==> config.mk <==
export PLATFORM = asap7
export DESIGN_NAME = lfsr_seed_serializer_flat
export DESIGN_NICKNAME = d
export VERILOG_FILES = /design/src/rtl/lfsr_seed_serializer_if.sv /design/src/rtl/lfsr_seed_serializer.sv /design/src/flat_wrapper.sv
export SDC_FILE = /design/constraint.sdc
export NUM_CORES = 1
export LEC_CHECK = 0
export BUFFER_PORTS_ARGS = -buffer_cell BUFx2_ASAP7_75t_R
export CAP_MARGIN = 10
export CORE_UTILIZATION = 60
export CORNER = TC
export CTS_BUF_LIST = BUFx16f_ASAP7_75t_R
export DETAILED_ROUTE_END_ITERATION = 8
export PLACE_DENSITY = 0.95
export SLEW_MARGIN = 20
export SYNTH_ARGS = -nofsm -noshare
export SYNTH_HDL_FRONTEND = slang
export SYNTH_SLANG_ARGS = --single-unit
==> constraint.sdc <==
# times in ps, capacitances in fF
create_clock -name clk -period 730 [get_ports clk]
set_clock_uncertainty 10 [all_clocks]
set_input_delay 73 -clock clk [delete_from_list [all_inputs] [get_ports clk]]
set_output_delay 73 -clock clk [all_outputs]
set_load 0.5 [all_outputs]
==> src/rtl/lfsr_seed_serializer_if.sv <==
// Seed handshake bundle between the key/config register block and the seed serializer.
interface lfsr_seed_serializer_if #(
   parameter int unsigned SEED_W = 22
);
   logic [SEED_W-1:0] seed_data;
   logic              seed_valid;
   logic              seed_ready;

   modport master (output seed_data, output seed_valid, input seed_ready);
   modport slave  (input seed_data, input seed_valid, output seed_ready);
endinterface

==> src/rtl/lfsr_seed_serializer.sv <==
// Serialises a parallel seed MSB-first into a serial-in LFSR as shift_bit/trigger
// strobes, optionally followed by zero-bit warm-up pulses.
module lfsr_seed_serializer #(
   parameter int unsigned SEED_W = 22,
   parameter int unsigned WARMUP = 0,
   parameter int unsigned GAP    = 1
) (
   input  logic                  clk,
   input  logic                  reset_n,
   lfsr_seed_serializer_if.slave seed,
   input  logic                  abort,
   output logic                  shift_bit,
   output logic                  trigger,
   output logic                  busy,
   output logic                  done
);

   localparam int unsigned N_PULSE = SEED_W + WARMUP;
   localparam int unsigned CNT_W   = $clog2(N_PULSE + 1);
   localparam int unsigned GAP_W   = 4;

   typedef enum logic [2:0] {
      ST_IDLE,
      ST_SETUP,
      ST_PULSE,
      ST_GAP,
      ST_DONE
   } state_t;

   state_t            state, state_d;
   logic [SEED_W-1:0] sreg, sreg_d;
   logic [CNT_W-1:0]  bit_cnt, bit_cnt_d;
   logic [GAP_W-1:0]  gap_cnt, gap_cnt_d;
   logic              shift_d, trig_d, busy_d, done_d, ready_d;
   logic              ready_q;
   logic              accept;

   assign seed.seed_ready = ready_q;

   // State, shift register, counters and all outputs are flops.
   always_ff @(posedge clk or negedge reset_n) begin
      if (!reset_n) begin
         state     <= ST_IDLE;
         sreg      <= '0;
         bit_cnt   <= '0;
         gap_cnt   <= '0;
         shift_bit <= 1'b0;
         trigger   <= 1'b0;
         busy      <= 1'b0;
         done      <= 1'b0;
         ready_q   <= 1'b0;
      end else begin
         state     <= state_d;
         sreg      <= sreg_d;
         bit_cnt   <= bit_cnt_d;
         gap_cnt   <= gap_cnt_d;
         shift_bit <= shift_d;
         trigger   <= trig_d;
         busy      <= busy_d;
         done      <= done_d;
         ready_q   <= ready_d;
      end
   end

   // Outputs follow the current state one cycle later, so the data bit is set up
   // a full cycle before the strobe rises and held through it.
   always_comb begin
      state_d   = state;
      sreg_d    = sreg;
      bit_cnt_d = bit_cnt;
      gap_cnt_d = gap_cnt;
      shift_d   = shift_bit;
      trig_d    = 1'b0;
      done_d    = 1'b0;
      accept    = 1'b0;

      if ((state != ST_IDLE) && abort) begin
         state_d   = ST_IDLE;
         sreg_d    = '0;
         bit_cnt_d = '0;
         gap_cnt_d = '0;
         shift_d   = 1'b0;
      end else begin
         unique case (state)
            ST_IDLE: begin
               shift_d = 1'b0;
               if (seed.seed_valid && ready_q && !abort) begin
                  accept    = 1'b1;
                  state_d   = ST_SETUP;
                  sreg_d    = seed.seed_data;
                  bit_cnt_d = '0;
                  gap_cnt_d = '0;
               end
            end
            ST_SETUP: begin
               state_d = ST_PULSE;
               shift_d = sreg[SEED_W-1];
            end
            ST_PULSE: begin
               trig_d    = 1'b1;
               // Zeros shifted in at the bottom become the warm-up bits.
               sreg_d    = {sreg[SEED_W-2:0], 1'b0};
               bit_cnt_d = bit_cnt + CNT_W'(1);
               gap_cnt_d = '0;
               if (GAP != 0)
                  state_d = ST_GAP;
               else if (bit_cnt == CNT_W'(N_PULSE - 1))
                  state_d = ST_DONE;
               else
                  state_d = ST_SETUP;
            end
            ST_GAP: begin
               if (gap_cnt == GAP_W'(GAP - 1))
                  state_d = (bit_cnt == CNT_W'(N_PULSE)) ? ST_DONE : ST_SETUP;
               else
                  gap_cnt_d = gap_cnt + GAP_W'(1);
            end
            ST_DONE: begin
               state_d = ST_IDLE;
               shift_d = 1'b0;
               done_d  = 1'b1;
            end
            default: state_d = ST_IDLE;
         endcase
      end

      // Ready comes back one cycle after the machine returns to IDLE, i.e. after done.
      ready_d = (state == ST_IDLE) && !accept;
      busy_d  = !ready_d;
   end

endmodule

==> src/flat_wrapper.sv <==
// flat-port wrapper written by rule: the top's interface ports become plain ports
module lfsr_seed_serializer_flat 
#(
   parameter int unsigned SEED_W = 22,
   parameter int unsigned WARMUP = 0,
   parameter int unsigned GAP    = 1
)
  (clk, reset_n, abort, shift_bit, trigger, busy, done, seed_seed_data, seed_seed_valid, seed_seed_ready);
  lfsr_seed_serializer_if #(.SEED_W(SEED_W)) seed_i ();
  input  logic clk;
  input  logic reset_n;
  input  logic abort;
  output logic shift_bit;
  output logic trigger;
  output logic busy;
  output logic done;
  input wire logic [$bits(seed_i.seed_data)-1:0] seed_seed_data;
  input wire logic [$bits(seed_i.seed_valid)-1:0] seed_seed_valid;
  output wire logic [$bits(seed_i.seed_ready)-1:0] seed_seed_ready;
  assign seed_i.seed_data = seed_seed_data;
  assign seed_i.seed_valid = seed_seed_valid;
  assign seed_seed_ready = seed_i.seed_ready;
  lfsr_seed_serializer #(.SEED_W(SEED_W), .WARMUP(WARMUP), .GAP(GAP)) u_core (.clk(clk), .reset_n(reset_n), .seed(seed_i), .abort(abort), .shift_bit(shift_bit), .trigger(trigger), .busy(busy), .done(done));
endmodule
### Yosys cells after proc, flatten, opt, wreduce, memory -nomap -nowiden

Cells that the tools add are included.
W data, S select, Z words.

| operators by class | value |
|---|---|
| muxes and demuxes | 24 |
| $add $sub $neg | 2 |
| reductions and logical operators | 17 |
| equal/unequal tests | 8 |

Operator list:

| operator | count |
|---|---|
| $mux W22 | 2 |
| $pmux W22 S2 | 1 |
| $mux W3 | 4 |
| $mux W4 | 3 |
| $pmux W3 S4 | 1 |
| $pmux W4 S3 | 1 |
| $mux W5 | 2 |
| $pmux W5 S2 | 1 |
| $reduce_bool A3 Y1 | 3 |
| $mux W1 | 8 |
| $eq A3 B2 Y1 const B | 2 |
| $ne A3 B1 Y1 const B | 2 |
| $add A5 B1 Y5 const B | 1 |
| $eq A5 B5 Y1 const B | 1 |
| $add A4 B1 Y4 const B | 1 |
| $logic_and A1 B1 Y1 | 4 |
| $logic_not A4 Y1 | 1 |
| $reduce_and A2 Y1 | 2 |
| $reduce_bool A4 Y1 | 1 |
| $eq A3 B1 Y1 const B | 1 |
| $eq A3 B3 Y1 const B | 1 |
| $logic_not A1 Y1 | 3 |
| $logic_not A3 Y1 | 1 |
| $ne A3 B2 Y1 const B | 1 |
| 3 further kinds | 3 |

| word-level totals | value |
|---|---|
| bits of input ports | 26 |
| register bits after elaboration | 39 |
| output and inout bits | 5 |

### Longest topological paths before layout

Gate-level depths: netlist of run 1.

| depth | value |
|---|---|
| depth in word-level cells | 8 |
| mapped depth | 7 |
| depth with buffers taken out | 5 |

### Worst setup path before layout of run 1

OpenSTA, ideal clock, no wires.

| timing | value |
|---|---|
| path type | register to register |
| start | register u_core.state[0] |
| end | register u_core.sreg[10] |
| cell stages (with the launch flop) | 7 |
| arrival time | 253.1 ps |
| period minus slack after synthesis | 291.3 ps |
| buffers on the path | 2 |
| path slack | 438.7 ps |
| cell sequence | DFFASRHQNx1 AND2x4 OA211x2 BUFx6f OR3x2 BUFx6f OAI22x1 |

| on the way | value |
|---|---|
| word-level cells in the longest chain between the ends | 4 |
| elaborated cells between the ends (all ways) | 9 |

Ends and longest elaborated chain:

| element | line | RTL |
|---|---|---|
| start: declaration | lfsr_seed_serializer.sv:30 | `state_t state, state_d;` |
| start signal: assignment | lfsr_seed_serializer.sv:53 | `state <= state_d;` |
| $reduce_bool A3 Y1 | lfsr_seed_serializer.sv:77 | `if ((state != ST_IDLE) && abort) begin` |
| $logic_and A1 B1 Y1 | lfsr_seed_serializer.sv:77 |  |
| $ne A3 B1 Y1 (no source line) or $reduce_bool A3 Y1 (tied branches) | -- |  |
| $reduce_and A2 Y1 (no source line) | -- |  |
| end signal: assignment | lfsr_seed_serializer.sv:54 | `sreg <= sreg_d;` |
| end: declaration | lfsr_seed_serializer.sv:31 | `logic [SEED_W-1:0] sreg, sreg_d;` |

Several ways; a longest one is shown, not always the timed one.
A chain may end at the register's enable or synchronous reset.

### Final worst setup path of run 1

| timing | value |
|---|---|
| start | register u_core.state[1] |
| end | register u_core.sreg[15] |

The elaborated chain is that of the path after synthesis.

==> results of run 1 <==
## layout make-up
| type | instances | area [sq um] |
|---|---|---|
| well taps | 52 | 1.516 |
| fillers | 248 | 12.86 |
| inverters | 42 | 1.837 |
| flip-flops and latches | 39 | 14.78 |
| clock inverters | 3 | 0.2333 |
| repair buffers | 31 | 2.274 |
| multi-input cells | 126 | 13.60 |
| tie cells | 39 | 1.706 |
| clock buffers | 5 | 1.604 |
## report_power, final
group	total (mW)	internal, mW	leakage, nW	switching [mW]
sequential	0.105	0.0832	6.18	0.0219
clock	0.0764	0.0490	2.81	0.0274
combinational	0.117	0.0522	15.5	0.0652
total	0.299	0.184	24.5	0.114
## path summary, 6_finish.rpt
| kind | from | endpoint | slack [ps] | cells after the start |
|---|---|---|---|---|
| min in group asynchronous | reset_n | u_core.sreg[17]$_DFFE_PN0P_ | 51 | 1 |
| min reg2reg | u_core.sreg[16]$_DFFE_PN0P_ | u_core.sreg[16]$_DFFE_PN0P_ | 46 | 1 |
| min | abort | u_core.shift_bit$_DFFE_PN0P_ | 42 | 2 |
| max reg2reg | u_core.state[1]$_DFFE_PN0P_ | u_core.sreg[15]$_DFFE_PN0P_ | 292 | 4 |
| max in group asynchronous | reset_n | u_core.sreg[5]$_DFFE_PN0P_ | 621 | 1 |
| max | u_core.state[1]$_DFFE_PN0P_ | u_core.sreg[15]$_DFFE_PN0P_ | 292 | 4 |
## kinds of logic after synthesis
logic type	count (synthesis)
and+or+nand+nor	59
buffers and inverters	55
AOI/OAI and AO/OA	65
other	1
xor gates and xnor gates	2
DFF	39
## flip-flops by register name (all words and copies together) (netlist names)
register / cells
u_core.bit_cnt: 5
u_core.busy: 1
u_core.done: 1
u_core.gap_cnt: 4
u_core.seed.seed_ready: 1
u_core.shift_bit: 1
u_core.sreg: 22
u_core.state: 3
u_core.trigger: 1
## cell usage in the layout (no fill, tap or decap), types with 3 or more instances in the layout
cell type and count:
AND3x1_ASAP7_75t_R 7, TIEHIx1_ASAP7_75t_R 39, OAI22x1_ASAP7_75t_R 22, OR3x1_ASAP7_75t_R 26
OR2x2_ASAP7_75t_R 3, OA21x2_ASAP7_75t_R 25, DFFASRHQNx1_ASAP7_75t_R 39, INVx1_ASAP7_75t_R 42
AO21x1_ASAP7_75t_R 6, NAND2x1_ASAP7_75t_R 4, AO221x2_ASAP7_75t_R 3, BUFx16f_ASAP7_75t_R 5
NOR2x1_ASAP7_75t_R 8, BUFx2_ASAP7_75t_R 30
## per-layer routing
metal / up-vias / GRT usage / part of all wire
M7: - / 0 / 0
M5: 0 / 0.03205 / 0.037
M6: 0 / 0 / 0
M3: 183 / 0.1648 / 0.50
M4: 24 / 0.02833 / 0.12
M1: 839 / - / -
M2: 1247 / 0.1874 / 0.34
==> out/qor.log, run 1 <==
INFO  outcome        run_status=finished clean
INFO  logic_synthesis synth_compound_gate_area_share=0.2501
INFO  clocking       clk_latency=40ps
INFO  worst_setup_path critPathMaxStageDelay=136ps
INFO  clocking       tritoncts.num_buffers=5
INFO  floorplanning  num_rows=26
INFO  sta            timing_max_transition_violations_final=0
INFO  floorplanning  area_of_the_die=85.54squm
INFO  logic_synthesis synth_top_cell_area_share=0.4688
INFO  finish         stdcell_area=37.56squm
INFO  placed_design  buffer_ports.inserted=30
INFO  sta            slew-limit-headroom=0.3488
INFO  logic_synthesis synth_comb_area_leader=compound AO/OA/AOI/OAI gates
INFO  sta            worst_hold_slack=41.80ps
INFO  worst_setup_path worstPathArrival=460ps
INFO  placed_design  detailed_place_hpwl=396um
INFO  finish         antennaDiodeCount=0
INFO  logic_synthesis synth.top_cells.by_area=DFFASRHQNx1_ASAP7_75t_R (47%), OAI22x1_ASAP7_75t_R (10%), OA21x2_ASAP7_75t_R (8.1%)
INFO  floorplanning  initial_core_util=0.6255
INFO  clocking       post_cts_hold_buffer_count=0
INFO  global_route   grt_first_pass_wirelength=927um
INFO  route          detailroute.wirelength.m4=69um
INFO  finish         post_layout_nonfiller_instances=337
INFO  flow_run       timing.max_cap.violations=0
INFO  sta            final_min_period_over_clock_period=0.6001
INFO  logic_synthesis yosys_warnings=1
INFO  floorplanning  floorplan.die.width=9.249um
INFO  logic_synthesis syn_area=31.54squm
INFO  logic_synthesis post_synth_inst_count=221
INFO  worst_setup_path worstSetupStartpointType=flop
INFO  global_route   grt_use_total=0.08392
INFO  worst_setup_path critPathCaptureType=flop
INFO  sta            fin_setup_tns=0ps
INFO  sta            setup_viol_count_final=0
INFO  sta            rsz0062_at_grt=false
INFO  clocking       cts_tree=built
INFO  clocking       clock_sink_count=39
INFO  worst_setup_path worst_path_max_delay_cell=DFFASRHQNx1_ASAP7_75t_R
INFO  worst_setup_path path_max_fanout=29
INFO  clocking       cts_setup_buffers=0
INFO  logic_synthesis asyncSetResetFlopFracSynth=1.000
INFO  clocking       cts_resized=0
INFO  logic_synthesis yosys.area_share.simple=0.1711
INFO  power          max-vdd-ir-drop=0.002540V
INFO  clocking       htreeDepth=2
INFO  finish         utilization_after_layout=0.7449
INFO  route          detail_route.wirelength=569um
INFO  route          drt_pass_1_iters=4
INFO  logic_synthesis post_synth_xor_area_fraction=0.01017
INFO  power          cellPowerDensity=7957nW/um^2
INFO  sta            layout_setup_ws=291.9ps
INFO  global_route   first_global_vias=2052
INFO  route          via_count=2293
INFO  logic_synthesis synth-seq-cells=39
INFO  sta            post-route-min-period=438.1ps
INFO  logic_synthesis top_post_synthesis_cells_by_count=INVx1_ASAP7_75t_R (42), DFFASRHQNx1_ASAP7_75t_R (39), OR3x1_ASAP7_75t_R (26)
INFO  worst_setup_path path_buf_inv=1
INFO  floorplanning  core_area=50.42squm
INFO  logic_synthesis mean_syn_cell_area=0.1427squm
INFO  sta            hold_violations=0
INFO  placed_design  placement.setup.worst_slack=300.9ps
INFO  logic_synthesis synth_flop_cell=DFFASRHQNx1_ASAP7_75t_R
INFO  floorplanning  io-pin-count=31
INFO  sta            actual_transition_at_the_worst_max_transition_pin=208.4ps
INFO  global_route   grt_remaining_overflow=0
INFO  route          avgRoutedWirePerCell=1.688um
INFO  route          detail-route-antenna-nets=0
INFO  logic_synthesis synth_area_leader_cell=DFFASRHQNx1_ASAP7_75t_R
INFO  route          wl_m2=193um
INFO  route          routed_via_density=6.804
INFO  finish         share_of_post_route_cells_with_drive_strength_above_1=0.2807
INFO  logic_synthesis synth_adder_area_share=0
INFO  worst_setup_path required=752ps
INFO  route          m3WireLength=285um
INFO  logic_synthesis library_cells_used_by_synthesis=30
INFO  route          violation_count_after_the_first_detailed_routing_iteration=68
INFO  global_route   grt_start_max_net_pins=40
INFO  floorplanning  die_height=9.249um
INFO  placed_design  gp_routability_congestion=0.5249
INFO  worst_setup_path path_cells=OA211x2 > NOR2x1 > BUFx3 > OAI22x1
INFO  hold_path      kind_of_path_behind_the_tightest_hold_check=input port to flop
INFO  power          finalPower=0.2988mW
INFO  placed_design  dpl-instance-area=35.72squm
INFO  power          power_leakage=24.52nW
INFO  clocking       clk_pin_slew=11ps
INFO  placed_design  post-place-cells=329
INFO  clocking       clk_path_buf_depth=2
INFO  worst_setup_path critPathTopFamily=flip-flops
INFO  worst_setup_path timing.setup.critical_path_class=flop to flop
INFO  finish         design.final.nets=310
INFO  logic_synthesis synth_sequential_area_ratio=0.4688
INFO  sta            fmaxAchievable=2.283GHz
INFO  finish         area.growth.synth_to_final=19.09%
INFO  clocking       cts_root_buf=BUFx16f_ASAP7_75t_R
INFO  logic_synthesis synthMostInstantiatedCell=INVx1_ASAP7_75t_R
INFO  route          route.detailed.drc=0
Power figures use the tool's default switching activity.
==> run 2, diff against run 1 <==
--- a/config.mk
+++ b/config.mk
@@ -7,11 +7,11 @@
 export LEC_CHECK = 0
 export BUFFER_PORTS_ARGS = -buffer_cell BUFx2_ASAP7_75t_R
 export CAP_MARGIN = 10
-export CORE_UTILIZATION = 60
+export CORE_UTILIZATION = 52
 export CORNER = TC
 export CTS_BUF_LIST = BUFx16f_ASAP7_75t_R
 export DETAILED_ROUTE_END_ITERATION = 8
-export PLACE_DENSITY = 0.95
+export PLACE_DENSITY = 0.88
 export SLEW_MARGIN = 20
 export SYNTH_ARGS = -nofsm -noshare
 export SYNTH_HDL_FRONTEND = slang
==> constraint.sdc (replaced) <==
# times in ps, capacitances in fF
create_clock -name clk -period 400 [get_ports clk]
set_clock_uncertainty 10 [all_clocks]
set_input_delay 40 -clock clk [delete_from_list [all_inputs] [get_ports clk]]
set_output_delay 40 -clock clk [all_outputs]
set_load 0.5 [all_outputs]
==> out/qor.log, run 2 (same netlist as run 1, synthesis figures left out) <==
INFO  placed_design  gp_routability_congestion=0.5123
INFO  hold_path      min_from=abort
INFO  worst_setup_path register_to_register_setup_slack=76ps
INFO  worst_setup_path worst_setup_path_endpoint=u_core.sreg[20]$_DFFE_PN0P_
INFO  worst_setup_path worstSetupStartpointType=flop
INFO  sta            final_min_period_over_clock_period=0.8095
INFO  clocking       cts_resized=0
INFO  clocking       post_cts_hold_buffer_count=0
INFO  floorplanning  io-pin-count=31
INFO  placed_design  dpl-instance-area=36.01squm
INFO  worst_setup_path r2r_start=u_core.state[0]$_DFFE_PN0P_
INFO  clocking       clk_latency=40ps
INFO  worst_setup_path timing.setup.critical_path_class=flop to flop
INFO  worst_setup_path critical_path.startpoint=u_core.state[0]$_DFFE_PN0P_
INFO  finish         area.growth.synth_to_final=19.74%
INFO  placed_design  detailed_place_hpwl=402.1um
INFO  power          cellPowerDensity=14330nW/um^2
INFO  finish         post_layout_nonfiller_instances=343
INFO  sta            slew-limit-headroom=0.4679
INFO  sta            setup_viol_count_final=0
INFO  power          power_leakage=24.63nW
INFO  route          avgRoutedWirePerCell=1.665um
INFO  finish         mostFrequentLayoutCell=INVx1_ASAP7_75t_R
INFO  clocking       htreeDepth=2
INFO  worst_setup_path required=405ps
INFO  finish         largest_register_by_flop_count=u_core.sreg
INFO  route          detail_route.wirelength=571um
INFO  finish         largest_registers=u_core.sreg: 22 flops, u_core.bit_cnt: 5 flops, u_core.gap_cnt: 4 flops
INFO  worst_setup_path critical_path.reg2reg.endpoint=u_core.sreg[20]$_DFFE_PN0P_
INFO  sta            worst_hold_slack=9.598ps
INFO  route          route.detailed.drc=0
INFO  sta            actual_transition_at_the_worst_max_transition_pin=170.3ps
INFO  outcome        run_status=finished clean
INFO  sta            fmaxAchievable=3.088GHz
INFO  floorplanning  die_height=9.787um
INFO  finish         share_of_post_route_cells_with_drive_strength_above_1=0.2787
INFO  flow_run       timing.max_cap.violations=0
INFO  clocking       cts_setup_buffers=0
INFO  clocking       clock_sink_count=39
INFO  global_route   grt_start_max_net_pins=40
INFO  route          via_count=2216
INFO  finish         antennaDiodeCount=0
INFO  worst_setup_path path_max_fanout=21
INFO  global_route   first_global_vias=2149
INFO  clocking       cts_root_buf=BUFx16f_ASAP7_75t_R
INFO  finish         layout.cells.most_common_list=INVx1_ASAP7_75t_R (44), DFFASRHQNx1_ASAP7_75t_R (39), TIEHIx1_ASAP7_75t_R (39)
INFO  sta            hold_violations=0
INFO  route          routed_via_density=6.461
INFO  global_route   grt_remaining_overflow=0
INFO  sta            post-route-min-period=323.8ps
INFO  placed_design  buffer_ports.inserted=30
INFO  hold_path      kind_of_path_behind_the_tightest_hold_check=input port to flop
INFO  floorplanning  floorplan.die.width=9.787um
INFO  clocking       tritoncts.num_buffers=5
INFO  finish         largest_reg_flops=22
INFO  sta            rsz0062_at_grt=false
INFO  placed_design  post-place-cells=335
INFO  floorplanning  initial_core_util=0.5402
INFO  power          max-vdd-ir-drop=0.006101V
INFO  finish         utilization_after_layout=0.6469
INFO  floorplanning  area_of_the_die=95.79squm
INFO  global_route   grt_first_pass_wirelength=952um
INFO  worst_setup_path worstPathArrival=328ps
INFO  finish         stdcell_area=37.76squm
INFO  clocking       cts_tree=built
INFO  hold_path      min_path_cells=2
INFO  global_route   grt_use_total=0.07599
INFO  worst_setup_path r2r.worst_path.cells=4
INFO  clocking       clk_path_buf_depth=2
INFO  sta            timing_max_transition_violations_final=0
INFO  sta            fin_setup_tns=0ps
INFO  floorplanning  num_rows=28
INFO  floorplanning  core_area=58.38squm
INFO  clocking       clk_pin_slew=10ps
INFO  worst_setup_path critPathCaptureType=flop
INFO  route          violation_count_after_the_first_detailed_routing_iteration=54
INFO  route          drt_pass_1_iters=3
INFO  finish         design.final.nets=312
INFO  route          detail-route-antenna-nets=0
-- run 2: critical path, cell delays in order, from the launching register on --
cell and delay [ps]:
DFFASRHQNx1_ASAP7_75t_R 83, AND2x4_ASAP7_75t_R 37, OA211x2_ASAP7_75t_R 53, OR3x2_ASAP7_75t_R 84, OAI22x1_ASAP7_75t_R 30
-- run 2: worst min path at each step --
stage	slack, ps	endpoint
4_1_cts	10	u_core.shift_bit$_DFFE_PN0P_
3_3_place_gp	46	u_core.sreg[2]$_DFFE_PN0P_
3_5_place_dp	46	u_core.sreg[16]$_DFFE_PN0P_
6_report	10	u_core.shift_bit$_DFFE_PN0P_
5_1_grt	10	u_core.shift_bit$_DFFE_PN0P_
2_1_floorplan	9	u_core.bit_cnt[0]$_DFFE_PN0P_
-- run 2: metal layers --
metal	routed length (um)	track usage	up-vias	part of all wire
M5	26	0.03188	0	0.046
M2	205	0.1634	1226	0.36
M7	0	0	-	0
M6	0	0	0	0
M1	-	-	843	-
M4	46	0.02095	29	0.081
M3	293	0.1552	118	0.51
-- run 2: cell type report --
cell class | count | area, sq um
Fill cell | 310 | 20.62
Sequential cell | 39 | 14.78
Multi-Input combinational cell | 126 | 13.60
Timing Repair Buffer | 33 | 2.449
Inverter | 42 | 1.837
Tie cell | 39 | 1.706
Tap cell | 56 | 1.633
Clock buffer | 5 | 1.604
Clock inverter | 3 | 0.1458
-- run 2: power breakdown --
group / switching (mW) / internal (mW) / total, mW / leakage, nW
Clock: 0.0462 / 0.0877 / 0.134 / 2.66
Combinational: 0.125 / 0.0966 / 0.222 / 15.8
Sequential: 0.0337 / 0.152 / 0.186 / 6.18
-- run 2: through the flow --
step / setup slack, ps / power [mW]
after floorplan: 108.7 / 0.3917
after global placement: 86.50 / 0.4018
after detailed placement: 82.34 / 0.4069
after CTS: 77.91 / 0.5405
after global routing: 70.48 / 0.5569
final: 76.21 / 0.5412
==> run 3, diff against run 2 <==
--- a/config.mk
+++ b/config.mk
@@ -5,13 +5,14 @@
 export SDC_FILE = /design/constraint.sdc
 export NUM_CORES = 1
 export LEC_CHECK = 0
+export ABC_AREA = 1
 export BUFFER_PORTS_ARGS = -buffer_cell BUFx2_ASAP7_75t_R
 export CAP_MARGIN = 10
-export CORE_UTILIZATION = 52
+export CORE_UTILIZATION = 58
 export CORNER = TC
 export CTS_BUF_LIST = BUFx16f_ASAP7_75t_R
 export DETAILED_ROUTE_END_ITERATION = 8
-export PLACE_DENSITY = 0.88
+export PLACE_DENSITY = 0.92
 export SLEW_MARGIN = 20
 export SYNTH_ARGS = -nofsm -noshare
 export SYNTH_HDL_FRONTEND = slang
==> constraint.sdc (replaced) <==
# times in ps, capacitances in fF
create_clock -name clk -period 312 [get_ports clk]
set_clock_uncertainty 10 [all_clocks]
set_input_delay 31.2 -clock clk [delete_from_list [all_inputs] [get_ports clk]]
set_output_delay 31.2 -clock clk [all_outputs]
set_load 0.5 [all_outputs]
==> out/qor.log, run 3 <==
INFO  sta            slew-limit-headroom=0.4622
INFO  worst_setup_path worstSetupStartpointType=flop
INFO  logic_synthesis top_post_synthesis_cells_by_count=DFFASRHQNx1_ASAP7_75t_R (39), NAND2x1_ASAP7_75t_R (37), OAI21x1_ASAP7_75t_R (35)
INFO  finish         largest_registers=u_core.sreg: 22 flops, u_core.bit_cnt: 5 flops, u_core.gap_cnt: 4 flops
INFO  flow_run       timing.max_cap.violations=0
INFO  power          power_leakage=25.62nW
INFO  finish         layout.cells.most_common_list=DFFASRHQNx1_ASAP7_75t_R (39), TIEHIx1_ASAP7_75t_R (39), NAND2x1_ASAP7_75t_R (37)
INFO  placed_design  gp_routability_congestion=0.5344
INFO  sta            setup_viol_count_final=0
INFO  global_route   grt_use_total=0.07902
INFO  sta            actual_transition_at_the_worst_max_transition_pin=172.1ps
INFO  worst_setup_path path_cells=BUFx3 > AOI21x1 > AO21x1 > INVx8 > OAI22x1
INFO  logic_synthesis synth_area_leader_cell=DFFASRHQNx1_ASAP7_75t_R
INFO  finish         multi_input_comb_area=15.28squm
INFO  logic_synthesis synthMostInstantiatedCell=DFFASRHQNx1_ASAP7_75t_R
INFO  global_route   first_global_vias=2080
INFO  hold_path      min_path_cells=3
INFO  logic_synthesis synth-seq-cells=39
INFO  worst_setup_path critPathMaxStageDelay=69ps
INFO  worst_setup_path r2r.worst_path.cells=5
INFO  logic_synthesis post_synth_inst_count=211
INFO  floorplanning  core_area=54.33squm
INFO  clocking       cts_setup_buffers=0
INFO  clocking       clock_sink_count=39
INFO  worst_setup_path timing.setup.critical_path_class=flop to flop
INFO  floorplanning  initial_core_util=0.6028
INFO  route          detail_route.wirelength=542um
INFO  route          wl_m2=178um
INFO  logic_synthesis synth.top_cells.by_area=DFFASRHQNx1_ASAP7_75t_R (45%), OAI21x1_ASAP7_75t_R (12%), OAI22x1_ASAP7_75t_R (11%)
INFO  route          routed_via_density=6.233
INFO  route          drt_pass_1_iters=3
INFO  floorplanning  io-pin-count=31
INFO  power          max-vdd-ir-drop=0.006062V
INFO  sta            fin_setup_tns=0ps
INFO  logic_synthesis mean_syn_cell_area=0.1552squm
INFO  route          detailroute.wirelength.m4=49um
INFO  clocking       htreeDepth=2
INFO  worst_setup_path path_max_fanout=24
INFO  sta            post-route-min-period=268.7ps
INFO  floorplanning  num_rows=27
INFO  logic_synthesis syn_area=32.75squm
INFO  worst_setup_path path_buf_inv=2
INFO  hold_path      kind_of_path_behind_the_tightest_hold_check=input port to flop
INFO  clocking       cts_resized=0
INFO  sta            rsz0062_at_grt=false
INFO  global_route   grt_remaining_overflow=0
INFO  floorplanning  floorplan.die.width=9.513um
INFO  clocking       post_cts_hold_buffer_count=0
INFO  worst_setup_path required=318ps
INFO  floorplanning  area_of_the_die=90.50squm
INFO  finish         largest_reg_flops=22
INFO  finish         post_layout_nonfiller_instances=335
INFO  floorplanning  die_height=9.513um
INFO  placed_design  buffer_ports.inserted=30
INFO  logic_synthesis yosys_warnings=1
INFO  route          route.detailed.drc=0
INFO  logic_synthesis library_cells_used_by_synthesis=27
INFO  route          via_count=2088
INFO  clocking       cts_root_buf=BUFx16f_ASAP7_75t_R
INFO  clocking       cts_tree=built
INFO  worst_setup_path worst_path_max_delay_cell=DFFASRHQNx1_ASAP7_75t_R
INFO  outcome        run_status=finished clean
INFO  power          cellPowerDensity=16890nW/um^2
INFO  logic_synthesis synth_sequential_area_ratio=0.4515
INFO  sta            fmaxAchievable=3.721GHz
INFO  worst_setup_path critPathCaptureType=flop
INFO  placed_design  post-place-cells=328
INFO  route          m3WireLength=293um
INFO  route          violation_count_after_the_first_detailed_routing_iteration=43
INFO  placed_design  detailed_place_hpwl=399.9um
INFO  route          detail-route-antenna-nets=0
INFO  global_route   grt_start_max_net_pins=40
INFO  logic_synthesis asyncSetResetFlopFracSynth=1.000
INFO  global_route   grt_first_pass_wirelength=915um
INFO  finish         seqCellArea=14.78squm
INFO  clocking       clk_latency=40ps
INFO  finish         design.final.nets=307
INFO  finish         fillerInstances=270
INFO  logic_synthesis synth_top_cell_area_share=0.4515
INFO  finish         area.growth.synth_to_final=19.37%
INFO  logic_synthesis synth_flop_cell=DFFASRHQNx1_ASAP7_75t_R
INFO  finish         largest_register_by_flop_count=u_core.sreg
INFO  finish         share_of_post_route_cells_with_drive_strength_above_1=0.2064
INFO  worst_setup_path critPathTopFamily=compound AO/OA/AOI/OAI gates
INFO  finish         antennaDiodeCount=0
INFO  route          avgRoutedWirePerCell=1.618um
INFO  clocking       tritoncts.num_buffers=5
INFO  sta            final_min_period_over_clock_period=0.8614
INFO  sta            hold_violations=0
INFO  worst_setup_path worstPathArrival=275ps
INFO  worst_setup_path worst-path-stages=5
INFO  clocking       clk_pin_slew=11ps
INFO  clocking       clk_path_buf_depth=2
INFO  sta            timing_max_transition_violations_final=0
-- run 3: report_power, final --
group	internal [mW]	leakage, nW	switching (mW)
logic	0.0958	17.0	0.203
registers	0.159	5.91	0.0311
clock network	0.112	2.66	0.0582
-- run 3: cells by family after synthesis --
family | synth area share
AO/OA/AOI/OAI | 0.2502
XOR/XNOR | 0.01959
buffers and inverters | 0.08059
AND/OR/NAND/NOR | 0.1968
flip-flops | 0.4515
other | 0.001336
-- run 3: stage by stage --
| step | util | power (mW) | hold slack (ps) | worst slack [ps] | cell area (sq um) |
|---|---|---|---|---|---|
| after floorplan | - | 0.4813 | 0.03730 | 52.81 | 34.41 |
| after global placement | 0.6879 | 0.4843 | 45.70 | 51.12 | 37.37 |
| after detailed placement | 0.6879 | 0.4900 | 46.41 | 47.12 | 37.37 |
| after CTS | 0.7195 | 0.6609 | 3.824 | 46.08 | 39.09 |
| after global routing | 0.7195 | 0.6798 | 4.149 | 39.02 | 39.09 |
| final | 0.7195 | 0.6601 | 4.140 | 43.25 | 39.09 |
-- run 3: layer usage --
layer / global-route usage / vias to the layer above / part of all wire
M6: 0 / 0 / 0
M3: 0.1728 / 98 / 0.54
M1: - / 799 / -
M4: 0.02343 / 25 / 0.090
M7: 0 / - / 0
M2: 0.1606 / 1166 / 0.33
M5: 0.02735 / 0 / 0.039
-- run 3: final cells by class --
cell class / instances / share of cell area
clock buffer: 5 / 0.04103
clock inverter: 2 / 0.002984
inverter: 24 / 0.03059
multi-input combinational: 136 / 0.3909
sequential: 39 / 0.3782
tap: 54 / 0.04028
tie: 39 / 0.04364
timing repair buffer: 36 / 0.07236
-- run 3: tightest hold or removal path, delay by kind of cell --
family	cells	cell delay, ps
AOI/OAI and AO/OA	2	18
buffers and inverters	1	16
-- run 3: path summary, 6_finish.rpt --
path | startpoint | endpoint | slack (ps)
max | u_core.state[0]$_DFFE_PN0P_ | u_core.sreg[14]$_DFFE_PN0P_ | 43
min reg2reg | u_core.sreg[21]$_DFFE_PN0P_ | u_core.sreg[21]$_DFFE_PN0P_ | 48
max in group asynchronous | reset_n | u_core.sreg[10]$_DFFE_PN0P_ | 243
min | seed_seed_data[6] | u_core.sreg[6]$_DFFE_PN0P_ | 4
min in group asynchronous | reset_n | u_core.gap_cnt[2]$_DFFE_PN0P_ | 13
max reg2reg | u_core.state[0]$_DFFE_PN0P_ | u_core.sreg[14]$_DFFE_PN0P_ | 43
